`src/rtl/seq_count_monitor_pkg.sv`:
```
// Shared types and default widths for the counter-stream monitor.
package seq_count_monitor_pkg;

    typedef enum logic [1:0] {
        IDLE,
        ACQ,
        LOCKED
    } mon_state_t;

    localparam int unsigned CNT_W_DFLT  = 3;
    localparam int unsigned ERR_W_DFLT  = 4;
    localparam int unsigned WRAP_W_DFLT = 8;

endpackage : seq_count_monitor_pkg

```
`src/rtl/sat_counter.sv`:
```
// Saturating event tally with synchronous clear.
//   clk   : clock
//   reset : asynchronous active-low reset
//   clear : zero the tally next cycle (wins over inc)
//   inc   : add one unless already at the maximum
//   count : current tally
module sat_counter #(
    parameter int unsigned W = 4
) (
    input  logic         clk,
    input  logic         reset,
    input  logic         clear,
    input  logic         inc,
    output logic [W-1:0] count
);

    localparam logic [W-1:0] MAX = {W{1'b1}};
    localparam logic [W-1:0] ONE = W'(1);

    // Tally register; holds once it reaches MAX.
    always_ff @(posedge clk or negedge reset) begin
        if (!reset) begin
            count <= '0;
        end else if (clear) begin
            count <= '0;
        end else if (inc && (count != MAX)) begin
            count <= count + ONE;
        end
    end

endmodule : sat_counter

```
`src/rtl/seq_count_3b_monitor.sv`:
```
// Checks that a valid-qualified counter stream increments by one (mod 2^CNT_W).
//   clk        : clock
//   reset      : asynchronous active-low reset
//   in_val     : sample qualifier for in_
//   in_        : observed count value
//   clear      : synchronous clear of err_count and wrap_count
//   locked     : FSM is in LOCKED
//   err        : one-cycle pulse after a mismatch accepted while locked
//   wrap       : one-cycle pulse after a matching zero accepted while locked
//   err_count  : saturating mismatch tally
//   wrap_count : saturating wrap tally
module seq_count_3b_monitor
    import seq_count_monitor_pkg::*;
#(
    parameter int unsigned CNT_W  = CNT_W_DFLT,
    parameter int unsigned LOCK_N = 2,
    parameter int unsigned ERR_W  = ERR_W_DFLT,
    parameter int unsigned WRAP_W = WRAP_W_DFLT
) (
    input  logic              clk,
    input  logic              reset,
    input  logic              in_val,
    input  logic [CNT_W-1:0]  in_,
    input  logic              clear,
    output logic              locked,
    output logic              err,
    output logic              wrap,
    output logic [ERR_W-1:0]  err_count,
    output logic [WRAP_W-1:0] wrap_count
);

    localparam logic [CNT_W-1:0] CNT_ONE   = CNT_W'(1);
    localparam logic [2:0]       MATCH_ONE = 3'(1);
    // match_cnt value at which the next match completes acquisition.
    localparam logic [2:0]       LOCK_LAST = 3'(LOCK_N - 1);

    mon_state_t       state_q, state_d;
    logic [CNT_W-1:0] expected_q, expected_d;
    logic [2:0]       match_cnt_q, match_cnt_d;
    logic             err_d, wrap_d;
    logic             hit_c;
    logic [CNT_W-1:0] next_pred_c;

    assign hit_c       = (in_ == expected_q);
    assign next_pred_c = in_ + CNT_ONE;

    // State, prediction and registered outputs.
    always_ff @(posedge clk or negedge reset) begin
        if (!reset) begin
            state_q     <= IDLE;
            expected_q  <= '0;
            match_cnt_q <= '0;
            locked      <= 1'b0;
            err         <= 1'b0;
            wrap        <= 1'b0;
        end else begin
            state_q     <= state_d;
            expected_q  <= expected_d;
            match_cnt_q <= match_cnt_d;
            locked      <= (state_d == LOCKED);
            err         <= err_d;
            wrap        <= wrap_d;
        end
    end

    // Next-state and pulse decode; nothing moves without in_val.
    always_comb begin
        state_d     = state_q;
        expected_d  = expected_q;
        match_cnt_d = match_cnt_q;
        err_d       = 1'b0;
        wrap_d      = 1'b0;
        if (in_val) begin
            // Every accepted sample reseeds the prediction.
            expected_d = next_pred_c;
            unique case (state_q)
                IDLE: begin
                    match_cnt_d = '0;
                    state_d     = ACQ;
                end
                ACQ: begin
                    if (!hit_c) begin
                        match_cnt_d = '0;
                    end else if (match_cnt_q == LOCK_LAST) begin
                        state_d = LOCKED;
                    end else begin
                        match_cnt_d = match_cnt_q + MATCH_ONE;
                    end
                end
                LOCKED: begin
                    if (hit_c) begin
                        wrap_d = (in_ == '0);
                    end else begin
                        err_d       = 1'b1;
                        match_cnt_d = '0;
                        state_d     = ACQ;
                    end
                end
                default: begin
                    state_d     = IDLE;
                    match_cnt_d = '0;
                end
            endcase
        end
    end

    // Tallies advance on the same edge that launches the matching pulse.
    sat_counter #(.W(ERR_W)) u_err_cnt (
        .clk   (clk),
        .reset (reset),
        .clear (clear),
        .inc   (err_d),
        .count (err_count)
    );

    sat_counter #(.W(WRAP_W)) u_wrap_cnt (
        .clk   (clk),
        .reset (reset),
        .clear (clear),
        .inc   (wrap_d),
        .count (wrap_count)
    );

endmodule : seq_count_3b_monitor

```
`config.mk`:
```
export PLATFORM = ihp-sg13g2
export DESIGN_NAME = seq_count_3b_monitor
export DESIGN_NICKNAME = d
export VERILOG_FILES = /design/src/rtl/seq_count_monitor_pkg.sv /design/src/rtl/sat_counter.sv /design/src/rtl/seq_count_3b_monitor.sv
export SDC_FILE = /design/constraint.sdc
export NUM_CORES = 1
export LEC_CHECK = 0
export BUFFER_PORTS_ARGS = -buffer_cell sg13g2_buf_2
export CAP_MARGIN = 20
export CORE_AREA = 18 18 81 84
export CTS_CLUSTER_DIAMETER = 50
export DETAILED_ROUTE_END_ITERATION = 12
export DIE_AREA = 0 0 99 102
export PLACE_DENSITY = 0.83
export SLEW_MARGIN = 15
export SYNTH_ARGS = -nofsm -noshare
export SYNTH_HDL_FRONTEND = slang
export SYNTH_SLANG_ARGS = --single-unit
```
`constraint.sdc`:
```
create_clock -name clk -period 1.93 [get_ports clk]
set_clock_uncertainty 0.1 [all_clocks]
set_input_delay 0.2895 -clock clk [delete_from_list [all_inputs] [get_ports clk]]
set_output_delay 0.2895 -clock clk [all_outputs]
set_load 0.01 [all_outputs]
```
==> flow_summary.ini, run 1 <==
[synthesis]
syn_nets = 139
yosysWarnings = 1
synth_top_cell_by_area = dfrbpq_1
ys_ff_latch = 23
synth_flop_cell = dfrbpq_1
ys_top_cells_by_area = dfrbpq_1 50%, xnor2_1 7.0%, nor4_2 4.8%
synth_top_area_share_pct = 49.6
synthTopCellsByCount = 23 x dfrbpq_1, 14 x nor2_1, 11 x o21ai_1, 11 x xnor2_1
yosysMostFrequentCell = dfrbpq_1
syn_area_sq_um = 2270
synth.avg_cell_area_sq_um = 17.2
synth_cell_types = 26
synthCells = 132
ys_seq_area_share_pct = 49.6

[route]
vias_per_cell = 5.94
wl_per_cell_um = 21.0
drtPass1Iterations = 4
drtIter0Drc = 65
antenna_left = 0
num_vias = 956
drc = 0
routed_wl_um = 3390

[timing]
slew_headroom_pct = 83.0
worstMarginPinSlew_ns = 0.427
drv_fanout = 0
rsz0062_at_grt = false
fin_crit_sh_pct = 74.5
hold_viol_final = 0
setup_viol_count_final = 0
slew_viol_final = 0
setup_tns_ns = 0
max_freq_ghz = 0.695
fin_crit_ns = 1.44

[floorplanning]
die_h_um = 102
coreArea_sq_um = 4010
io_pins = 22
start_util_pct = 56.6
tap_cells = 0
die_w_um = 99
die_area_sq_um = 10100
rows = 17

[cts]
cts_sinks = 23
clock_latency_ns = 0.20
numCtsBuffers = 5
cts_setup_buffers = 0
cts-resized-gates = 0
cts_hold_buffers = 0
cts_tree = built
clock-root-buffer = buf_2
ctsLongestPathBuffers = 2
path_clk_slew_ns = 0.07
cts_max_level = 2

[final_layout]
fillers = 211
areaGrowthSynthToFinish_pct = 9.11
multiInputGateArea_sq_um = 1000
layout-drive-gt1-share_pct = 21.7
num_antenna_cells = 0
fin_nets = 169
ff_latch_area_sq_um = 1130

[setup_path]
worst_setup_path_end_kind = register
critPathKind = register to register
arrival_ns = 1.42
max_stage_delay_ns = 0.41
crit_chain = nor2b_2, nand3_1, nor4_2, xnor2_1, nor2_1
rrSetupSlack_ns = 0.49
crit_slowest_cell = nand3_1
crit_required_ns = 1.91
path_max_fanout = 8
start_kind = register

[pwr]
power-per-cell-area_nw_per_um2 = 350
leakage_nw = 106
finalPower_mw = 0.868
ir_drop_v = 0.00192

[global_route]
grt_max_degree = 9
grt_overflow = 0
antenna_found_initial = 0
grt_pass1_vias = 954
grtUsageTotal_pct = 5.12
grt_pass1_wl_um = 5670

[placed_design]
io_buffers = 21
gp_congestion = 0.454
hpwl_um = 2680

[outcome]
status = completed

[hold_path]
hold_class = input port to register

[flow_run]
drv_cap = 0
==> logic make-up (layout without fill, tap and decap cells) <==
| family | count (synthesis) | after routing | synth area share [%] |
|---|---|---|---|
| flip-flops | 23 | 23 | 49.6 |
| AND/OR/NAND/NOR | 57 | 57 | 25.7 |
| AO/OA/AOI/OAI | 24 | 24 | 9.83 |
| XOR/XNOR | 12 | 12 | 7.67 |
| multiplexers | 1 | 1 | 0.799 |
| buffers and inverters | 15 | 44 | 6.32 |
==> critical path: cells and delay by family (launching register included) <==
| kind | cells | cell delay (ns) |
|---|---|---|
| xor gates and xnor gates | 1 | 0.13 |
| DFF | 1 | 0.22 |
| and+or+nand+nor | 4 | 0.88 |
==> state kept, by name, indices dropped and copies added, names as in the netlist <==
name / cells
locked: 1
expected_q: 3
u_wrap_cnt.count: 8
wrap: 1
match_cnt_q: 3
u_err_cnt.count: 4
err: 1
state_q: 2
==> final cells by class <==
cell class / instances / share of cell area, %
clock inverters: 1 / 0.220
flip-flops and latches: 23 / 45.5
multi-input cells: 94 / 40.4
repair buffers: 30 / 10.3
clock buffers: 5 / 1.83
inverters: 8 / 1.76
==> where the power goes <==
group	total, mW	switching, mW	internal, mW
clock	0.149	0.0955	0.0533
combinational	0.0607	0.0361	0.0246
sequential	0.658	0.00754	0.650
total	0.868	0.139	0.728
==> per-layer routing <==
layer | part of all wire (%) | wire (um) | up-vias | global-route usage [%]
Metal1 | - | - | 525 | -
Metal3 | 42 | 1430 | 4 | 7.99
Metal4 | 0.27 | 9 | 0 | 0
Metal5 | 0 | 0 | - | 0
Metal2 | 58 | 1950 | 427 | 13.0
==> metrics by stage <==
stage / area (sq um) / worst slack [ns] / util (%) / cells / hold WS, ns
after floorplan: 2270 / 0.755 / - / 132 / 0.182
after global placement: 2430 / 0.480 / 60.5 / 155 / 0.193
after detailed placement: 2430 / 0.443 / 60.5 / 155 / 0.198
after CTS: 2480 / 0.485 / 61.8 / 161 / 0.116
after global routing: 2480 / 0.335 / 61.8 / 161 / 0.0967
final: 2480 / 0.491 / 61.8 / 161 / 0.126
==> cells in the final DEF (no fill, tap or decap) <==
cell type	Yosys	routed
a22oi_1	3	3
and4_1	3	3
buf_1	2	9
nor4_2	5	5
nor2b_1	1	1
inv_1	8	9
a21oi_1	10	10
nor3_1	2	2
mux2_1	1	1
nor2_1	14	14
nand3_1	7	7
nor2_2	1	1
xor2_1	1	1
nand2_1	10	10
and3_1	1	1
buf_2	1	26
xnor2_1	11	11
nand4_1	2	2
nor3_2	2	2
dfrbpq_1	23	23
o21ai_1	11	11
nand2b_1	7	7
or3_1	1	1
nor2b_2	1	1
==> final timing paths <==
| path | end | cells after the start | start |
|---|---|---|---|
| max | u_wrap_cnt.count[3] | 5 | state_q[1] |
| min | u_err_cnt.count[3] | 2 | clear |
| max reg2reg | u_wrap_cnt.count[3] | 5 | state_q[1] |
| min reg2reg | u_wrap_cnt.count[7] | 2 | u_wrap_cnt.count[7] |
| max in group asynchronous | expected_q[1] | 2 | reset |
| min in group asynchronous | locked | 1 | reset |
(Power assumes the default switching activity.)
==> inputs of run 2 (changes only) <==
Settings changed: CORE_AREA 18 18 81 84 to not set, CORE_UTILIZATION set to 56, DIE_AREA 0 0 99 102 to not set, PLACE_DENSITY 0.83 to 0.81.
Clock period 1.93 ns to 1.4 ns, I/O delays scaled along.
==> flow_summary.ini, run 2 (same netlist as run 1, synthesis figures left out) <==
[outcome]
status = completed

[cts]
cts_max_level = 2
cts_hold_buffers = 0
cts_setup_buffers = 0
numCtsBuffers = 5
cts-resized-gates = 0
cts_tree = built
path_clk_slew_ns = 0.07
clock_latency_ns = 0.19
clock-root-buffer = buf_2
ctsLongestPathBuffers = 2
cts_sinks = 23

[timing]
slew_headroom_pct = 92.2
hold_viol_final = 0
max_freq_ghz = 0.820
fin_crit_sh_pct = 87.1
whs_ns = 0.0566
worstMarginPinSlew_ns = 0.195
setup_viol_count_final = 0
fin_crit_ns = 1.22
slew_viol_final = 0
drv_fanout = 0
rsz0062_at_grt = false
setup_tns_ns = 0

[route]
num_vias = 975
antenna_left = 0
routed_wl_um = 3730
drtPass1Iterations = 4
vias_per_cell = 6.06
drc = 0
wl_per_cell_um = 23.2
drtIter0Drc = 73

[floorplanning]
die_w_um = 98.7
die_h_um = 98.7
tap_cells = 0
io_pins = 22
die_area_sq_um = 9730
rows = 16
start_util_pct = 59.2
coreArea_sq_um = 3830

[setup_path]
r2r_cells = 6
start_kind = register
arrival_ns = 1.20
critPathKind = register to register
crit_required_ns = 1.38
path_max_fanout = 8
worst_setup_path_end_kind = register

[flow_run]
drv_cap = 0

[final_layout]
num_antenna_cells = 0
ff_latch_area_sq_um = 1130
regMostFlops = u_wrap_cnt.count
final_util_pct = 64.7
layout-drive-gt1-share_pct = 23.0
final_common_cell = buf_2
reg.largest.list = u_wrap_cnt.count: 8 flops, u_err_cnt.count: 4 flops
final_cell_mix = 28 x buf_2, 23 x dfrbpq_1, 14 x nor2_1
fin_nets = 169
fillers = 183
largest_register_ffs = 8
areaGrowthSynthToFinish_pct = 9.27
multiInputGateArea_sq_um = 1000

[pwr]
leakage_nw = 97.5
power-per-cell-area_nw_per_um2 = 482
ir_drop_v = 0.00201
finalPower_mw = 1.20

[global_route]
grt_pass1_vias = 929
grt_overflow = 0
grt_max_degree = 9
grtUsageTotal_pct = 5.66
antenna_found_initial = 0
grt_pass1_wl_um = 5930

[placed_design]
io_buffers = 21
hpwl_um = 2920
gp_congestion = 0.448

[hold_path]
hold_class = input port to register
min_path_cells = 2
-- run 2: cell types whose count changed in the layout (fill, tap and decap cells not counted) --
cell / previous run / this run
buf_2: 26 / 28
buf_1: 9 / 7
-- run 2: path summary, 6_finish.rpt --
kind                                startpoint                  end  slack (ns)
setup / recovery                    state_q[1]  u_wrap_cnt.count[6]        0.18
hold / removal                           clear   u_err_cnt.count[3]        0.06
setup reg to reg                    state_q[1]  u_wrap_cnt.count[6]        0.18
hold reg to reg            u_wrap_cnt.count[7]  u_wrap_cnt.count[7]        0.21
max in group asynchronous                reset  u_wrap_cnt.count[4]        0.81
min in group asynchronous                reset       match_cnt_q[0]        0.12
-- run 2: power by group --
group / internal [mW] / total (mW) / switching, mW
Clock: 0.0737 / 0.205 / 0.131
Combinational: 0.0337 / 0.0852 / 0.0515
Sequential: 0.896 / 0.907 / 0.0105
Total: 1.00 / 1.20 / 0.193
-- run 2: final cells by class --
type / instances / share of cell area [%]
multi-input combinational: 94 / 40.3
sequential: 23 / 45.4
inverter: 8 / 1.76
clock buffer: 5 / 1.83
timing repair buffer: 30 / 10.5
clock inverter: 1 / 0.219
-- run 2: critical path: stages, from the launching register on --
cell	delay (ns)
dfrbpq_1	0.22
nor2b_2	0.19
nand3_1	0.11
buf_2	0.15
nor4_2	0.17
xnor2_1	0.12
nor2_1	0.05
-- run 2: through the flow --
step,cell area [sq um],instances,setup slack [ns]
4_1_cts,2480,161,0.175
2_1_floorplan,2270,132,0.305
5_1_grt,2480,161,0.0842
3_3_place_gp,2430,155,0.176
6_report,2480,161,0.180
3_5_place_dp,2430,155,0.140
-- run 2: metal layers --
metal	GRT usage [%]	up-vias	wire length, um
Metal5	0	-	0
Metal4	0.154	0	117
Metal3	7.47	19	1420
Metal2	16.2	429	2190
Metal1	-	527	-
==> inputs of run 3 (changes only) <==
Settings changed: CELL_PAD_IN_SITES_DETAIL_PLACEMENT set to 0, CELL_PAD_IN_SITES_GLOBAL_PLACEMENT set to 1, CORE_UTILIZATION 56 to 45, PLACE_DENSITY 0.81 to not set, PLACE_DENSITY_LB_ADDON set to 0.1.
==> flow_summary.ini, run 3 (same netlist as run 1, synthesis figures left out) <==
[timing]
setup_tns_ns = 0
max_freq_ghz = 0.858
whs_ns = 0.0699
setup_viol_count_final = 0
worstMarginPinSlew_ns = 0.229
fin_crit_sh_pct = 83.2
rsz0062_at_grt = false
slew_viol_final = 0
fin_crit_ns = 1.16
hold_viol_final = 0
drv_fanout = 0
slew_headroom_pct = 90.8

[setup_path]
r2r_cells = 6
max_stage_delay_ns = 0.25
crit_chain = xnor2_1, nand3_1, buf_1, and4_1, and4_1, nor3_1
arrival_ns = 1.14
crit_slowest_cell = and4_1
timing.critical_path.buf_inv = 1
crit_cells = 6
crit_required_ns = 1.37
worst_setup_path_end_kind = register
start_kind = register
path_delay_family = simple AND/OR/NAND/NOR gates
critPathKind = register to register
path_max_fanout = 6
cp_common_cell = and4_1

[global_route]
antenna_found_initial = 0
grt_max_degree = 9
grt_pass1_wl_um = 6160
grt_pass1_vias = 1050
grt_overflow = 0
grtUsageTotal_pct = 5.02

[route]
wl_per_cell_um = 21.9
num_vias = 956
drtIter0Drc = 53
drc = 0
drtPass1Iterations = 3
routed_wl_um = 3640
antenna_left = 0
vias_per_cell = 5.76

[floorplanning]
rows = 18
io_pins = 22
die_w_um = 106
die_area_sq_um = 11200
die_h_um = 106
start_util_pct = 47.3
coreArea_sq_um = 4800
tap_cells = 0

[pwr]
p_comb_share_pct = 6.8
clkPwrFrac_pct = 21.6
switching_share_pct = 16.0
power-per-cell-area_nw_per_um2 = 501
leakage_nw = 149
p_seq_share_pct = 71.6
p_int_mw = 1.07
p_switching_mw = 0.204
ir_drop_v = 0.00219

[final_layout]
largest_register_ffs = 8
num_antenna_cells = 0
reg.largest.list = u_wrap_cnt.count: 8 flops, u_err_cnt.count: 4 flops
regMostFlops = u_wrap_cnt.count
fin_nets = 174
final_cell_mix = 23 x dfrbpq_1, 22 x buf_2, 14 x nor2_1
layout-drive-gt1-share_pct = 21.7
final_common_cell = dfrbpq_1
areaGrowthSynthToFinish_pct = 12.0

[cts]
cts_setup_buffers = 0
clock_latency_ns = 0.19
ctsLongestPathBuffers = 2
path_clk_slew_ns = 0.04
cts_hold_buffers = 0
cts_tree = built
cts_max_level = 2
cts_sinks = 23
numCtsBuffers = 5
cts-resized-gates = 0
clock-root-buffer = buf_4

[placed_design]
gp_congestion = 0.451
hpwl_um = 2790
io_buffers = 21

[hold_path]
hold_class = input port to register
min_path_cells = 2

[outcome]
status = completed

[flow_run]
drv_cap = 0
## run 3: changes by cell type in the layout (fill, tap and decap cells not counted)
cell / delta
buf_1: +6
buf_2: -6
buf_4: +5
## run 3: area by class of cell
cell class	count	area, sq um
fill	284	2260
clock inverter	1	5.44
sequential	23	1130
inverter	8	43.5
multi-input combinational	94	1000
clock buffer	5	72.6
timing repair buffer	35	294
## run 3: power groups by stage
stage	Sequential, mW	Combinational, mW	Clock [mW]
3_3_place_gp	0.923	0.0857	0
4_1_cts	0.911	0.0872	0.288
6_report	0.912	0.0862	0.276
2_1_floorplan	0.921	0.0664	0
3_5_place_dp	0.923	0.0873	0
5_1_grt	0.911	0.0960	0.317
## run 3: final timing paths
check,from,endpoint,slack [ns]
max,expected_q[1],u_err_cnt.count[2],0.24
max reg2reg,expected_q[1],u_err_cnt.count[2],0.24
min reg2reg,u_wrap_cnt.count[7],u_wrap_cnt.count[7],0.20
max in group asynchronous,reset,u_wrap_cnt.count[2],0.75
min in group asynchronous,reset,state_q[0],0.15
min,clear,u_err_cnt.count[3],0.07
## run 3: per-stage QoR
stage,std cells,utilization (%),instance area (sq um),total power [mW],setup WS (ns)
global route,166,52.9,2540,1.32,0.118
global placement,160,51.3,2460,1.01,0.129
detailed placement,160,51.3,2460,1.01,0.107
finish,166,52.9,2540,1.27,0.235
CTS,166,52.9,2540,1.29,0.210
floorplan,132,-,2270,0.988,0.305
## run 3: layer usage
layer / routed length [um] / up-vias / GRT usage [%]
Metal2: 2170 / 413 / 13.2
Metal1: - / 539 / -
Metal4: 11 / 0 / 0
Metal3: 1460 / 4 / 7.62
Metal5: 0 / - / 0
